$ cat config.mk
export PLATFORM = ihp-sg13g2
export DESIGN_NAME = muldiv_seq
export DESIGN_NICKNAME = d
export VERILOG_FILES = /design/src/rtl/muldiv_seq.sv
export SDC_FILE = /design/constraint.sdc
export NUM_CORES = 1
export LEC_CHECK = 0
export BUFFER_PORTS_ARGS = -buffer_cell sg13g2_buf_4
export CORE_UTILIZATION = 41
export DETAILED_ROUTE_END_ITERATION = 10
export PLACE_DENSITY = 0.56
export REMOVE_ABC_BUFFERS = 1
export SLEW_MARGIN = 20
export SYNTH_ARGS = -nofsm -noshare
export SYNTH_HDL_FRONTEND = slang
export SYNTH_SLANG_ARGS = --single-unit
$ cat constraint.sdc
create_clock -name clk -period 6.3 [get_ports clk]
set_input_delay 1.26 -clock clk [delete_from_list [all_inputs] [get_ports clk]]
set_output_delay 1.26 -clock clk [all_outputs]
set_load 0.05 [all_outputs]
$ cat src/rtl/muldiv_seq.sv
// muldiv_seq: iterative MULT/MULTU/DIV/DIVU sequencer that owns the HI/LO
// registers. A single 64-bit accumulator is shared by both datapaths. For a
// multiply it holds the {partial product, remaining multiplier} pair. For a
// divide it holds the {partial remainder, dividend/quotient} pair.
module muldiv_seq #(
    parameter int ITER = 32
) (
    input  logic        clk,
    input  logic        reset,
    input  logic        start,
    input  logic [1:0]  op,
    input  logic [31:0] x,
    input  logic [31:0] y,
    input  logic        wr_hi,
    input  logic        wr_lo,
    input  logic [31:0] wdata,
    output logic        busy,
    output logic        done,
    output logic        div0,
    output logic [31:0] hi,
    output logic [31:0] lo
);

    localparam int CW = $clog2(ITER + 1);

    typedef enum logic [1:0] {S_IDLE, S_PREP, S_RUN, S_FIX} state_t;

    state_t        state_q, state_d;
    logic [1:0]    op_q, op_d;
    logic [31:0]   x_q, x_d;
    logic [31:0]   y_q, y_d;
    logic [63:0]   acc_q, acc_d;
    logic [31:0]   mag_q, mag_d;
    logic [CW-1:0] cnt_q, cnt_d;
    logic          neg_lo_q, neg_lo_d;   // negate product / quotient
    logic          neg_hi_q, neg_hi_d;   // negate remainder
    logic          dz_q, dz_d;           // divide by zero seen in PREP
    logic          busy_q, busy_d;
    logic          done_q, done_d;
    logic          div0_q, div0_d;
    logic [31:0]   hi_q, hi_d;
    logic [31:0]   lo_q, lo_d;

    // op[0] = 1 marks the unsigned variants, op[1] = 1 marks divides
    logic        is_signed;
    logic        is_div;
    logic [31:0] x_abs;
    logic [31:0] y_abs;
    logic [32:0] mul_sum;
    logic [33:0] div_trial;
    logic [63:0] prod_fix;
    logic [31:0] quo_fix;
    logic [31:0] rem_fix;

    assign is_signed = ~op_q[0];
    assign is_div    = op_q[1];
    // The magnitude of 0x80000000 is 2^31. It is still representable unsigned.
    assign x_abs     = (is_signed && x_q[31]) ? -x_q : x_q;
    assign y_abs     = (is_signed && y_q[31]) ? -y_q : y_q;

    // Shift-add step: add the multiplicand into the upper half when the
    // multiplier LSB is set. The carry then shifts in as the new MSB.
    assign mul_sum   = {1'b0, acc_q[63:32]} + {1'b0, (acc_q[0] ? mag_q : 32'd0)};

    // Restoring step: trial-subtract the divisor from {remainder, next dividend bit}
    assign div_trial = {1'b0, acc_q[63:31]} - {2'b00, mag_q};

    assign prod_fix  = neg_lo_q ? -acc_q : acc_q;
    assign quo_fix   = neg_lo_q ? -acc_q[31:0] : acc_q[31:0];
    assign rem_fix   = neg_hi_q ? -acc_q[63:32] : acc_q[63:32];

    // Next-state and datapath logic for the IDLE/PREP/RUN/FIX sequence
    always_comb begin
        state_d  = state_q;
        op_d     = op_q;
        x_d      = x_q;
        y_d      = y_q;
        acc_d    = acc_q;
        mag_d    = mag_q;
        cnt_d    = cnt_q;
        neg_lo_d = neg_lo_q;
        neg_hi_d = neg_hi_q;
        dz_d     = dz_q;
        busy_d   = busy_q;
        done_d   = 1'b0;
        div0_d   = 1'b0;
        hi_d     = hi_q;
        lo_d     = lo_q;
        case (state_q)
            S_IDLE: begin
                if (start) begin
                    // start wins over a same-cycle MTHI/MTLO
                    op_d    = op;
                    x_d     = x;
                    y_d     = y;
                    busy_d  = 1'b1;
                    state_d = S_PREP;
                end else begin
                    if (wr_hi) hi_d = wdata;
                    if (wr_lo) lo_d = wdata;
                end
            end
            S_PREP: begin
                neg_lo_d = is_signed & (x_q[31] ^ y_q[31]);
                neg_hi_d = is_signed & x_q[31];
                dz_d     = is_div && (y_q == 32'd0);
                cnt_d    = '0;
                acc_d    = is_div ? {32'd0, x_abs} : {32'd0, y_abs};
                mag_d    = is_div ? y_abs : x_abs;
                state_d  = S_RUN;
            end
            S_RUN: begin
                if (is_div) begin
                    if (!div_trial[33]) acc_d = {div_trial[31:0], acc_q[30:0], 1'b1};
                    else                acc_d = {acc_q[62:0], 1'b0};
                end else begin
                    acc_d = {mul_sum, acc_q[31:1]};
                end
                cnt_d = cnt_q + CW'(1);
                if (cnt_q == CW'(ITER - 1)) state_d = S_FIX;
            end
            S_FIX: begin
                // A divide by zero keeps the old HI/LO contents
                if (!dz_q) begin
                    if (is_div) begin
                        hi_d = rem_fix;
                        lo_d = quo_fix;
                    end else begin
                        hi_d = prod_fix[63:32];
                        lo_d = prod_fix[31:0];
                    end
                end
                done_d  = 1'b1;
                div0_d  = dz_q;
                busy_d  = 1'b0;
                state_d = S_IDLE;
            end
            default: state_d = S_IDLE;
        endcase
    end

    // State register with synchronous reset
    always_ff @(posedge clk) begin
        if (reset) begin
            state_q  <= S_IDLE;
            op_q     <= 2'b00;
            x_q      <= 32'd0;
            y_q      <= 32'd0;
            acc_q    <= 64'd0;
            mag_q    <= 32'd0;
            cnt_q    <= '0;
            neg_lo_q <= 1'b0;
            neg_hi_q <= 1'b0;
            dz_q     <= 1'b0;
            busy_q   <= 1'b0;
            done_q   <= 1'b0;
            div0_q   <= 1'b0;
            hi_q     <= 32'd0;
            lo_q     <= 32'd0;
        end else begin
            state_q  <= state_d;
            op_q     <= op_d;
            x_q      <= x_d;
            y_q      <= y_d;
            acc_q    <= acc_d;
            mag_q    <= mag_d;
            cnt_q    <= cnt_d;
            neg_lo_q <= neg_lo_d;
            neg_hi_q <= neg_hi_d;
            dz_q     <= dz_d;
            busy_q   <= busy_d;
            done_q   <= done_d;
            div0_q   <= div0_d;
            hi_q     <= hi_d;
            lo_q     <= lo_d;
        end
    end

    assign busy = busy_q;
    assign done = done_q;
    assign div0 = div0_q;
    assign hi   = hi_q;
    assign lo   = lo_q;

endmodule

### Yosys cells after proc, flatten, opt, wreduce, memory -nomap -nowiden

Cells that the tools add are included.
W data, S select, Z words.

| word-level totals | value |
|---|---|
| flip-flop bits (word level) | 240 |
| output and inout bits | 67 |
| word-level logic and storage cells | 79 |

| operators by class | value |
|---|---|
| $add $sub $neg | 8 |
| eq/ne operators | 10 |
| muxes and demuxes | 28 |
| bitwise gates (word level) | 5 |
| reduce and logical (&&, ||, !) cells | 13 |

Operators by type and width:

| kind | number |
|---|---|
| $mux W32 | 15 |
| $mux W64 | 3 |
| $neg A32 Y32 | 4 |
| $pmux W32 S2 | 2 |
| $pmux W64 S2 | 1 |
| $neg A64 Y64 | 1 |
| $sub A33 B32 Y34 | 1 |
| $add A32 B32 Y33 | 1 |
| $logic_not A32 Y1 | 1 |
| $ne A2 B2 Y1 const B | 6 |
| $pmux W6 S2 | 1 |
| $pmux W2 S4 | 1 |
| $reduce_and A4 Y1 | 2 |
| $add A6 B1 Y6 const B | 1 |
| $eq A6 B5 Y1 const B | 1 |
| $reduce_and A2 Y1 | 3 |
| $eq A2 B2 Y1 const B | 2 |
| $mux W2 | 2 |
| $reduce_bool A2 Y1 | 2 |
| $logic_and A1 B1 Y1 | 3 |
| $and A1 B1 Y1 | 2 |
| $eq A2 B1 Y1 const B | 1 |
| $logic_not A2 Y1 | 1 |
| $mux W1 | 2 |
| 4 further kinds | 5 |

### Depth between registers and ports, before layout

Gate-level depths: netlist (run 1).

| depth | value |
|---|---|
| word-level depth | 5 |
| gate-level depth with buffers | 21 |
| mapped depth without buffers | 13 |

### Worst setup path after synthesis (run 1)

OpenSTA, ideal clock, no wires.

| timing | value |
|---|---|
| path type | register to register |
| start point | reg mag_q[0] |
| end point | reg acc_q[63] |
| library setup time | 0.128 ns |
| arrival | 2.168 ns |
| required time | 6.172 ns |
| slack | 4.004 ns |
| stages on the path, launching flop included | 20 |
| buffers on the path | 6 |
| period minus slack after synthesis | 2.296 ns |
| cell sequence | dfrbpq_1 -> buf_8 -> nor2b_2 -> a21o_1 -> buf_2 -> o21ai_1 -> buf_4 -> a221oi_1 -> o21ai_1 -> buf_2 -> a221oi_1 -> buf_4 -> a221oi_1 -> or2_1 -> a221oi_1 -> buf_2 -> o21ai_1 -> xnor2_1 -> mux2_1 -> o21ai_1 |

| between the ends | value |
|---|---|
| word-level cells in the longest chain between the ends | 4 |
| elaborated cells on any way between the ends | 6 |

RTL lines:

| what | line | source |
|---|---|---|
| from (decl) | 33 | `logic [31:0] mag_q, mag_d;` |
| from (signal assigned) | 166 | `mag_q <= mag_d;` |
| $sub A33 B32 Y34 or $mux W32 (tied branches) | 66, 63 |  |
| $mux W64 or $add A32 B32 Y33 (tied branches) | 114, 63 |  |
| $mux W64 (*) | 113 | `if (is_div) begin` |
| $pmux W64 S2 (*) | 89 | `case (state_q)` |
| to (signal assigned) | 149 | `acc_q <= 64'd0;` |
| to (signal assigned) | 165 | `acc_q <= acc_d;` |
| to (decl) | 32 | `logic [63:0] acc_q, acc_d;` |

Mark *: on every way between the ends. The rest lies on a longest branch, timed or not.
A chain may end at the register's enable or synchronous reset.

### Worst setup path in the final report (run 1)

| timing | value |
|---|---|
| start point | reg acc_q[0] |
| end point | reg acc_q[60] |

| between the ends | value |
|---|---|
| word-level cells in the longest chain between the ends | 4 |

RTL lines:

| what | line | source |
|---|---|---|
| $mux W32 | 63 | `assign mul_sum = {1'b0, acc_q[63:32]} + {1'b0, (acc_q[0] ? mag_q : 32'd0)};` |
| $add A32 B32 Y33 | 63 |  |
| $mux W64 | 113 |  |
| $pmux W64 S2 | 89 |  |

Every way passes these cells.

==> results of run 1 <==
-- cell usage after synthesis --
| cell | n |
|---|---|
| a21o_1 | 38 |
| a21oi_1 | 354 |
| a21oi_2 | 1 |
| a221oi_1 | 37 |
| a22oi_1 | 67 |
| and2_1 | 36 |
| and2_2 | 1 |
| and3_1 | 11 |
| and3_2 | 1 |
| and4_1 | 7 |
| buf_1 | 295 |
| buf_16 | 1 |
| buf_2 | 54 |
| buf_4 | 19 |
| buf_8 | 11 |
| dfrbpq_1 | 240 |
| inv_1 | 74 |
| inv_4 | 1 |
| mux2_1 | 34 |
| nand2_1 | 503 |
| nand2_2 | 1 |
| nand2b_1 | 51 |
| nand2b_2 | 3 |
| nand3_1 | 80 |
| nand3b_1 | 18 |
| nand4_1 | 26 |
| nor2_1 | 293 |
| nor2_2 | 5 |
| nor2b_1 | 39 |
| nor2b_2 | 2 |
| nor3_1 | 60 |
| nor3_2 | 1 |
| nor4_1 | 21 |
| nor4_2 | 13 |
| o21ai_1 | 247 |
| or2_1 | 29 |
| or3_1 | 11 |
| or4_1 | 4 |
| tiehi | 1 |
| xnor2_1 | 187 |
| xor2_1 | 41 |
-- power by group through the flow --
stage | logic (mW) | registers (mW) | clock network (mW)
after detailed placement | 0.802 | 2.25 | 0
after CTS | 0.804 | 2.24 | 1.47
after floorplan | 0.467 | 2.29 | 0
after global placement | 0.797 | 2.25 | 0
after global routing | 0.894 | 2.24 | 1.53
final | 0.812 | 2.23 | 1.46
-- cell type report --
cell class / instances / area (µm²) / area share (%)
Inverter: 75 / 414 / 1.00
Clock buffer: 41 / 1860 / 4.49
Multi-Input combinational cell: 2222 / 21200 / 51.3
Tie cell: 240 / 1740 / 4.21
Sequential cell: 240 / 11800 / 28.4
Timing Repair Buffer: 434 / 4380 / 10.6
-- state kept, by name, indices dropped and copies added, names as in the netlist, 2 cells and up --
name / count
mag_q: 32
hi: 32
lo: 32
acc_q: 64
y_q: 32
cnt_q: 6
op_q: 2
state_q: 2
x_q: 32
-- worst paths after layout --
kind | from | endpoint | slack [ns] | cells after the start
hold reg to reg | hi[24]$_SDFFE_PP0P_ | hi[24]$_SDFFE_PP0P_ | 0.30 | 2
hold / removal | hi[24]$_SDFFE_PP0P_ | hi[24]$_SDFFE_PP0P_ | 0.30 | 2
setup reg to reg | acc_q[0]$_SDFFE_PP0P_ | acc_q[60]$_SDFFE_PP0P_ | 2.90 | 18
setup / recovery | acc_q[0]$_SDFFE_PP0P_ | acc_q[60]$_SDFFE_PP0P_ | 2.90 | 18
-- layer usage --
metal | share of wire [%] | wire [µm] | up-vias
Metal5 | 0.016 | 16 | -
Metal4 | 4.9 | 4790 | 10
Metal3 | 44 | 43300 | 688
Metal2 | 51 | 49500 | 9537
Metal1 | - | - | 10300
-- cell usage in the layout, fill, tap and decap left out, types with 13 or more instances in the layout --
cell type / synthesis / layout
nand2_1: 503 / 503
a21oi_1: 354 / 354
nor2_1: 293 / 293
buf_1: 295 / 265
o21ai_1: 247 / 247
dfrbpq_1: 240 / 240
tiehi: 1 / 240
xnor2_1: 187 / 187
buf_4: 19 / 169
nand3_1: 80 / 80
inv_1: 74 / 74
a22oi_1: 67 / 67
nor3_1: 60 / 60
nand2b_1: 51 / 51
xor2_1: 41 / 41
buf_16: 1 / 41
nor2b_1: 39 / 39
a21o_1: 38 / 38
a221oi_1: 37 / 37
and2_1: 36 / 36
mux2_1: 34 / 34
or2_1: 29 / 29
nand4_1: 26 / 26
nor4_1: 21 / 21
nand3b_1: 18 / 18
nor4_2: 13 / 13
-- metrics by stage --
stage / instances / utilization, % / cell area, µm² / hold WS (ns) / setup slack (ns)
6_report: 3252 / 47.0 / 41400 / 0.296 / 2.90
5_1_grt: 3252 / 47.0 / 41400 / 0.309 / 2.69
4_1_cts: 3252 / 47.0 / 41400 / 0.301 / 3.03
3_5_place_dp: 3211 / 44.9 / 39500 / 0.292 / 3.01
3_3_place_gp: 3211 / 44.9 / 39500 / 0.292 / 3.07
2_1_floorplan: 2777 / - / 35100 / 0.267 / 2.55
-- logic make-up after synthesis --
family	synth area share, %
flops	32.1
compound gates	19.7
xor+xnor	9.04
simple gates	27.6
other cells	0.0198
mux	1.68
buf+inv	9.90
-- worst max-delay path, cell delays in order (launching register included) --
cell and delay (ns):
dfrbpq_1 0.18, buf_1 0.19, buf_1 0.24, buf_1 0.19
buf_1 0.22, buf_1 0.23, nand2_1 0.10, xnor2_1 0.23
nand4_1 0.16, nand3_1 0.14, a221oi_1 0.16, or3_1 0.18
nand3_1 0.17, a22oi_1 0.26, a221oi_1 0.08, nor3_1 0.15
mux2_1 0.20, xnor2_1 0.11, o21ai_1 0.09
==> summary.txt, run 1 <==
Status
  • Status: finished clean

Synth
  • Yosys Warn Count: 1
  • Yosys reg bits: 240
  • Register area share after synthesis: 32.1%
  • Cells after Synth: 2,918
  • Netlist cell types: 41
  • Top cells by area, synth: dfrbpq_1, nand2_1, a21oi_1, xnor2_1, o21ai_1
  • Area leader, netlist: dfrbpq_1
  • Yosys top cell area share: 32.1%
  • Synth Area per Inst: 12.6 µm²
  • Synthesized area: 36,600 µm²

Floorplanning
  • Die area: 111,000 µm²
  • CORE AREA: 88,000 µm²
  • Die Width: 334 µm
  • Die height: 334 µm
  • Top Ports: 170
  • Cell Rows: 78
  • Tap cells: 0
  • Initial Util: 41.6%

Min path
  • HP Class: flip-flop to flip-flop

STA
  • Final hold viol count: 0
  • Final Cycle Share: 54.0%
  • Max Freq: 294 MHz
  • Setup tns final: 0 ns
  • Final setup fails: 0
  • Max-fanout violation count: 0
  • Worst-margin pin slew: 0.587 ns
  • Minimum clock period: 3.40 ns
  • RSZ-0062 raised after global routing: false
  • Fin Clk Skew: 0.0181 ns
  • Relative slew slack: 76.6%
  • Slew Limit Fails: 0

Worst setup path
  • CP max FO: 8
  • Worst EP arrival: 3.53 ns
  • Worst setup SP type: flip-flop
  • Crit Path Category: flip-flop to flip-flop
  • Worst Path Required: 6.43 ns
  • Critical path endpoint category: flip-flop

Clock tree
  • Hold_buf cts: 0
  • TritonCTS clock tree: done
  • Worst-path clk slew: 0.03 ns
  • # H-tree levels: 3
  • Post-CTS Setup Bufs: 0
  • CTS Buf Count: 39
  • CTS max path bufs: 3
  • Cts repair resizes: 0
  • Root Buffer: buf_16
  • Clk Latency, worst-skew pair: 0.28 ns
  • Sink Count: 240

Layout
  • # diodes: 0
  • Proportion of layout cells with a drive suffix above 1: 7.35%
  • Nets@finish: 3,355
  • Area added between synthesis and finish: 13.0%
  • Fill cells: 5,478

Drt
  • Via Count: 20,500
  • DRC viols: 0
  • Remaining antenna violation count: 0
  • Drt pass-1 iters: 5
  • WL/cell: 30.0 µm
  • DRT iter0 DRCs: 1,567
  • Detailed-route vias per instance: 6.31
  • Routed wire length: 97,500 µm

Global routing
  • Largest net degree at the start of global routing: 9
  • First-pass GRT wire length: 146,000 µm
  • GR peak layer: Metal2
  • Gr usage total: 11.2%
  • Metal3 Usage GRT: 18.0%
  • Metal4 usage: 0.262%
  • Vias in the first global route: 20,400
  • Grt ovf: 0
  • Metal2 Use GR: 27.5%
  • Initial antenna violation count: 0

Place
  • # port buffers: 169
  • Dpl hpwl: 80,900 µm
  • Gpl congestion: 0.521

Power
  • Sw Pwr: 1.08 mW
  • Register share of total power: 49.6%
  • Worst vdd ir: 0.00307 V
  • Combinational fraction of design power: 18.0%
  • Leakage power: 3080 nW
  • Net Sw Frac: 24.0%
  • Overall power: 4.50 mW
  • PwrDens: 109 nW/µm²
  • Clock power frac: 32.4%
  • Cell internal pwr: 3.42 mW

Job
  • Max cap viols: 0
(Power assumes the default switching activity.)
==> run 2: changes to the inputs <==
--- a/config.mk
+++ b/config.mk
@@ -5,10 +5,11 @@
 export SDC_FILE = /design/constraint.sdc
 export NUM_CORES = 1
 export LEC_CHECK = 0
+export ABC_AREA = 1
 export BUFFER_PORTS_ARGS = -buffer_cell sg13g2_buf_4
 export CORE_UTILIZATION = 41
 export DETAILED_ROUTE_END_ITERATION = 10
-export PLACE_DENSITY = 0.56
+export PLACE_DENSITY = 0.59
 export REMOVE_ABC_BUFFERS = 1
 export SLEW_MARGIN = 20
 export SYNTH_ARGS = -nofsm -noshare
==> constraint.sdc (replaced) <==
create_clock -name clk -period 3 [get_ports clk]
set_input_delay 0.6 -clock clk [delete_from_list [all_inputs] [get_ports clk]]
set_output_delay 0.6 -clock clk [all_outputs]
set_load 0.05 [all_outputs]
==> run 2 against run 1 <==
  * The run now ends with negative setup slack unresolved
  * Non-clock buffer count is 792 higher
  * Die area is 12% lower
  * Synthesized cell count is 11% lower
  * Register-to-register slack worse by 3.6 ns
  * Global-route usage rose by 2.6 points
  * Sequential power is 130% higher
  * Clock-buffer cell count unchanged
  * Combinational power rose to 6.1 times the previous value
  * Sequential share of layout area is 2.6 points lower
  * Flip-flop and latch count did not move
  * Synthesized area fell by 13%
  * Routed wire length up 6.8%
  * Critical path type unchanged
  * Largest power group unchanged
==> summary.txt, run 2 <==
Status
  • Status: finished with violations (was finished clean)
  • Failing checks: negative setup slack

Worst setup path
  • CP max FO: 4 (was 8)
  • Delay of the slowest cell on the worst path: 0.20 ns (was 0.26 ns)
  • Critical path endpoint category: flip-flop (unchanged)
  • Slowest-stage cell, CP: dfrbpq_2 (was a22oi_1)
  • Worst Path Required: 3.14 ns (was 6.43 ns)
  • Most used cell, CP: buf_1 (unchanged)
  • Crit Path Category: flip-flop to flip-flop (unchanged)
  • Worst setup SP type: flip-flop (unchanged)
  • Worst EP arrival: 3.84 ns (was 3.53 ns)

Global routing
  • Grt ovf: 0 (unchanged)
  • Gr usage total: 13.8% (was 11.2%)
  • Metal3 Usage GRT: 21.5% (was 18.0%)
  • First-pass GRT wire length: 159,000 µm (was 146,000 µm)
  • Largest net degree at the start of global routing: 9 (unchanged)
  • GR peak layer: Metal2 (unchanged)
  • Vias in the first global route: 22,600 (was 20,400)
  • Metal2 Use GR: 32.6% (was 27.5%)
  • Metal4 usage: 2.37% (was 0.262%)
  • Initial antenna violation count: 0 (unchanged)

Power
  • Sw Pwr: 4.05 mW (was 1.08 mW)
  • Register share of total power: 38.8% (was 49.6%)
  • Clock power frac: 23.3% (was 32.4%)
  • Net Sw Frac: 30.8% (was 24.0%)
  • Worst vdd ir: 0.00902 V (was 0.00307 V)
  • Overall power: 13.2 mW (was 4.50 mW)
  • Leakage power: 2230 nW (was 3080 nW)
  • Cell internal pwr: 9.10 mW (was 3.42 mW)
  • PwrDens: 288 nW/µm² (was 109 nW/µm²)
  • Combinational fraction of design power: 37.9% (was 18.0%)

Floorplanning
  • Die height: 314 µm (was 334 µm)
  • Tap cells: 0 (unchanged)
  • Die area: 98,500 µm² (was 111,000 µm²)
  • Top Ports: 170 (unchanged)
  • Cell Rows: 73 (was 78)
  • Die Width: 314 µm (was 334 µm)
  • CORE AREA: 76,800 µm² (was 88,000 µm²)
  • Initial Util: 41.5% (was 41.6%)

Synth
  • Leading cell types by count after synthesis: a21oi_1, nand2_1, o21ai_1, inv_1, dfrbpq_1 (was nand2_1, a21oi_1, buf_1, nor2_1, o21ai_1)
  • Synth Area per Inst: 12.3 µm² (was 12.6 µm²)
  • Netlist cell types: 33 (was 41)
  • Post-synth top flop: dfrbpq_1 (unchanged)
  • Register area share after synthesis: 36.9% (was 32.1%)
  • Most frequent cell after synthesis: a21oi_1 (was nand2_1)
  • Yosys top cell area share: 36.9% (was 32.1%)
  • Synthesized area: 31,900 µm² (was 36,600 µm²)
  • Cells after Synth: 2,596 (was 2,918)
  • Yosys Warn Count: 1 (unchanged)
  • Top cells by area, synth: dfrbpq_1, a21oi_1, nand2_1, o21ai_1, buf_1 (was dfrbpq_1, nand2_1, a21oi_1, xnor2_1, o21ai_1)
  • Area leader, netlist: dfrbpq_1 (unchanged)
  • Yosys reg bits: 240 (unchanged)

Drt
  • DRT iter0 DRCs: 1,877 (was 1,567)
  • Routed wire length: 104,000 µm (was 97,500 µm)
  • Remaining antenna violation count: 0 (unchanged)
  • DRC viols: 0 (unchanged)
  • Via Count: 22,900 (was 20,500)
  • Drt pass-1 iters: 5 (unchanged)
  • WL/cell: 26.9 µm (was 30.0 µm)
  • Detailed-route vias per instance: 5.92 (was 6.31)

STA
  • Max Freq: 271 MHz (was 294 MHz)
  • Final hold viol count: 0 (unchanged)
  • Fin Clk Skew: 0.0100 ns (was 0.0181 ns)
  • Relative slew slack: 77.0% (was 76.6%)
  • RSZ-0062 raised after global routing: true (was false)
  • Final WS setup: -0.694 ns (was 2.90 ns)
  • Worst-margin pin slew: 0.577 ns (was 0.587 ns)
  • Slew Limit Fails: 0 (unchanged)
  • Minimum clock period: 3.69 ns (was 3.40 ns)
  • Final setup fails: 82 (was 0)
  • Final Cycle Share: 123% (was 54.0%)
  • Max-fanout violation count: 0 (unchanged)

Layout
  • Area added between synthesis and finish: 43.0% (was 13.0%)
  • Most flops, register: acc_q (unchanged)
  • Largest register FFs: 64 (unchanged)
  • Proportion of layout cells with a drive suffix above 1: 14.5% (was 7.35%)
  • # diodes: 0 (unchanged)
  • Nets@finish: 3,973 (was 3,355)
  • Non-Filler Instances: 3,870 (was 3,252)
  • Most common cell after layout, fill and taps aside: buf_1 (was nand2_1)
  • Final core occ: 59.4% (was 47.0%)
  • Most frequent cells in the layout: buf_1, a21oi_1, nand2_1 (was nand2_1, a21oi_1, nor2_1)

Clock tree
  • CTS Buf Count: 39 (unchanged)
  • Sink Count: 240 (unchanged)
  • TritonCTS clock tree: done (unchanged)
  • CTS max path bufs: 3 (unchanged)
  • Worst-path clk slew: 0.03 ns (about the same)
  • Root Buffer: buf_16 (unchanged)
  • Clk Latency, worst-skew pair: 0.27 ns (was 0.28 ns)
  • # H-tree levels: 3 (unchanged)

Place
  • Dpl hpwl: 73,800 µm (was 80,900 µm)
  • Placed insts: 3,271 (was 3,211)
  • # port buffers: 169 (unchanged)
  • Gpl congestion: 0.533 (was 0.521)

Min path
  • HP Class: flip-flop to flip-flop (unchanged)

Job
  • Max cap viols: 0 (unchanged)
[run 2: cell types whose count changed after synthesis, sizes merged, moves of 41 or more]
cell	before	now
a21oi	355	477
buf	380	232
inv	75	258
nand2	504	443
nand3	80	153
nor2	298	165
o21ai	247	288
xnor2	187	93
[run 2: final cells by class]
cell class              count  area [µm²]
fillers                  4220       31200
multi-input cells        1865       17800
flip-flops and latches    240       11800
repair buffers           1226       10900
clock buffers              41        1860
tie cells                 240        1740
inverters                 258        1480
[run 2: final timing paths]
check                              start                endpoint  slack, ns  cells after the start
hold reg to reg       lo[0]$_SDFFE_PP0P_      lo[0]$_SDFFE_PP0P_       0.30                      2
hold / removal        lo[0]$_SDFFE_PP0P_      lo[0]$_SDFFE_PP0P_       0.30                      2
setup reg to reg  acc_q[32]$_SDFFE_PP0P_  acc_q[32]$_SDFFE_PP0P_      -0.69                     47
setup / recovery  acc_q[32]$_SDFFE_PP0P_  acc_q[32]$_SDFFE_PP0P_      -0.69                     47
[run 2: per-stage QoR]
| step | setup slack [ns] | hold WS, ns | instance area (µm²) | setup TNS [ns] |
|---|---|---|---|---|
| after CTS | -0.459 | 0.303 | 45700 | -19.62 |
| final | -0.694 | 0.297 | 45600 | -30.23 |
| after global placement | -0.556 | 0.284 | 38100 | -18.47 |
| after global routing | -0.905 | 0.316 | 45600 | -52.88 |
| after detailed placement | -0.627 | 0.294 | 38100 | -25.87 |
| after floorplan | -1.39 | 0.266 | 31900 | -164.35 |
[run 2: logic make-up after synthesis]
family / Yosys count / synth area share [%]
and+or+nand+nor: 924 / 23.6
AOI/OAI and AO/OA: 839 / 24.9
DFF: 240 / 36.9
other: 1 / 0.0228
xor gates and xnor gates: 102 / 4.64
buffers and inverters: 490 / 9.93
[run 2: metal layers]
metal   routed length, µm  share of wire (%)  vias up
Metal3              44800                 43     1417
Metal5                488               0.47        -
Metal1                  -                  -    11100
Metal2              48600                 47    10300
Metal4              10300                9.9       61
[run 2: repair_timing]
item	CTS	global route
gates resized for setup	181	153
hold buffers	0	0
endpoints found under the setup margin	81	101
pin swaps	77	116
setup buffers	675	119
[run 2: worst max-delay path: cells and delay by family, from the launching register on]
kind / cells / cell delay (ns)
buf+inv: 41 / 3.04
flops: 1 / 0.20
compound gates: 1 / 0.07
simple gates: 5 / 0.26
[run 2: power by group through the flow]
| stage | combinational [mW] | clock, mW | sequential, mW |
|---|---|---|---|
| after global placement | 3.17 | 0 | 5.11 |
| after detailed placement | 3.22 | 0 | 5.11 |
| after CTS | 4.53 | 3.06 | 5.09 |
| final | 4.99 | 3.07 | 5.10 |
| after floorplan | 1.68 | 0 | 5.28 |
| after global routing | 5.44 | 3.21 | 5.13 |
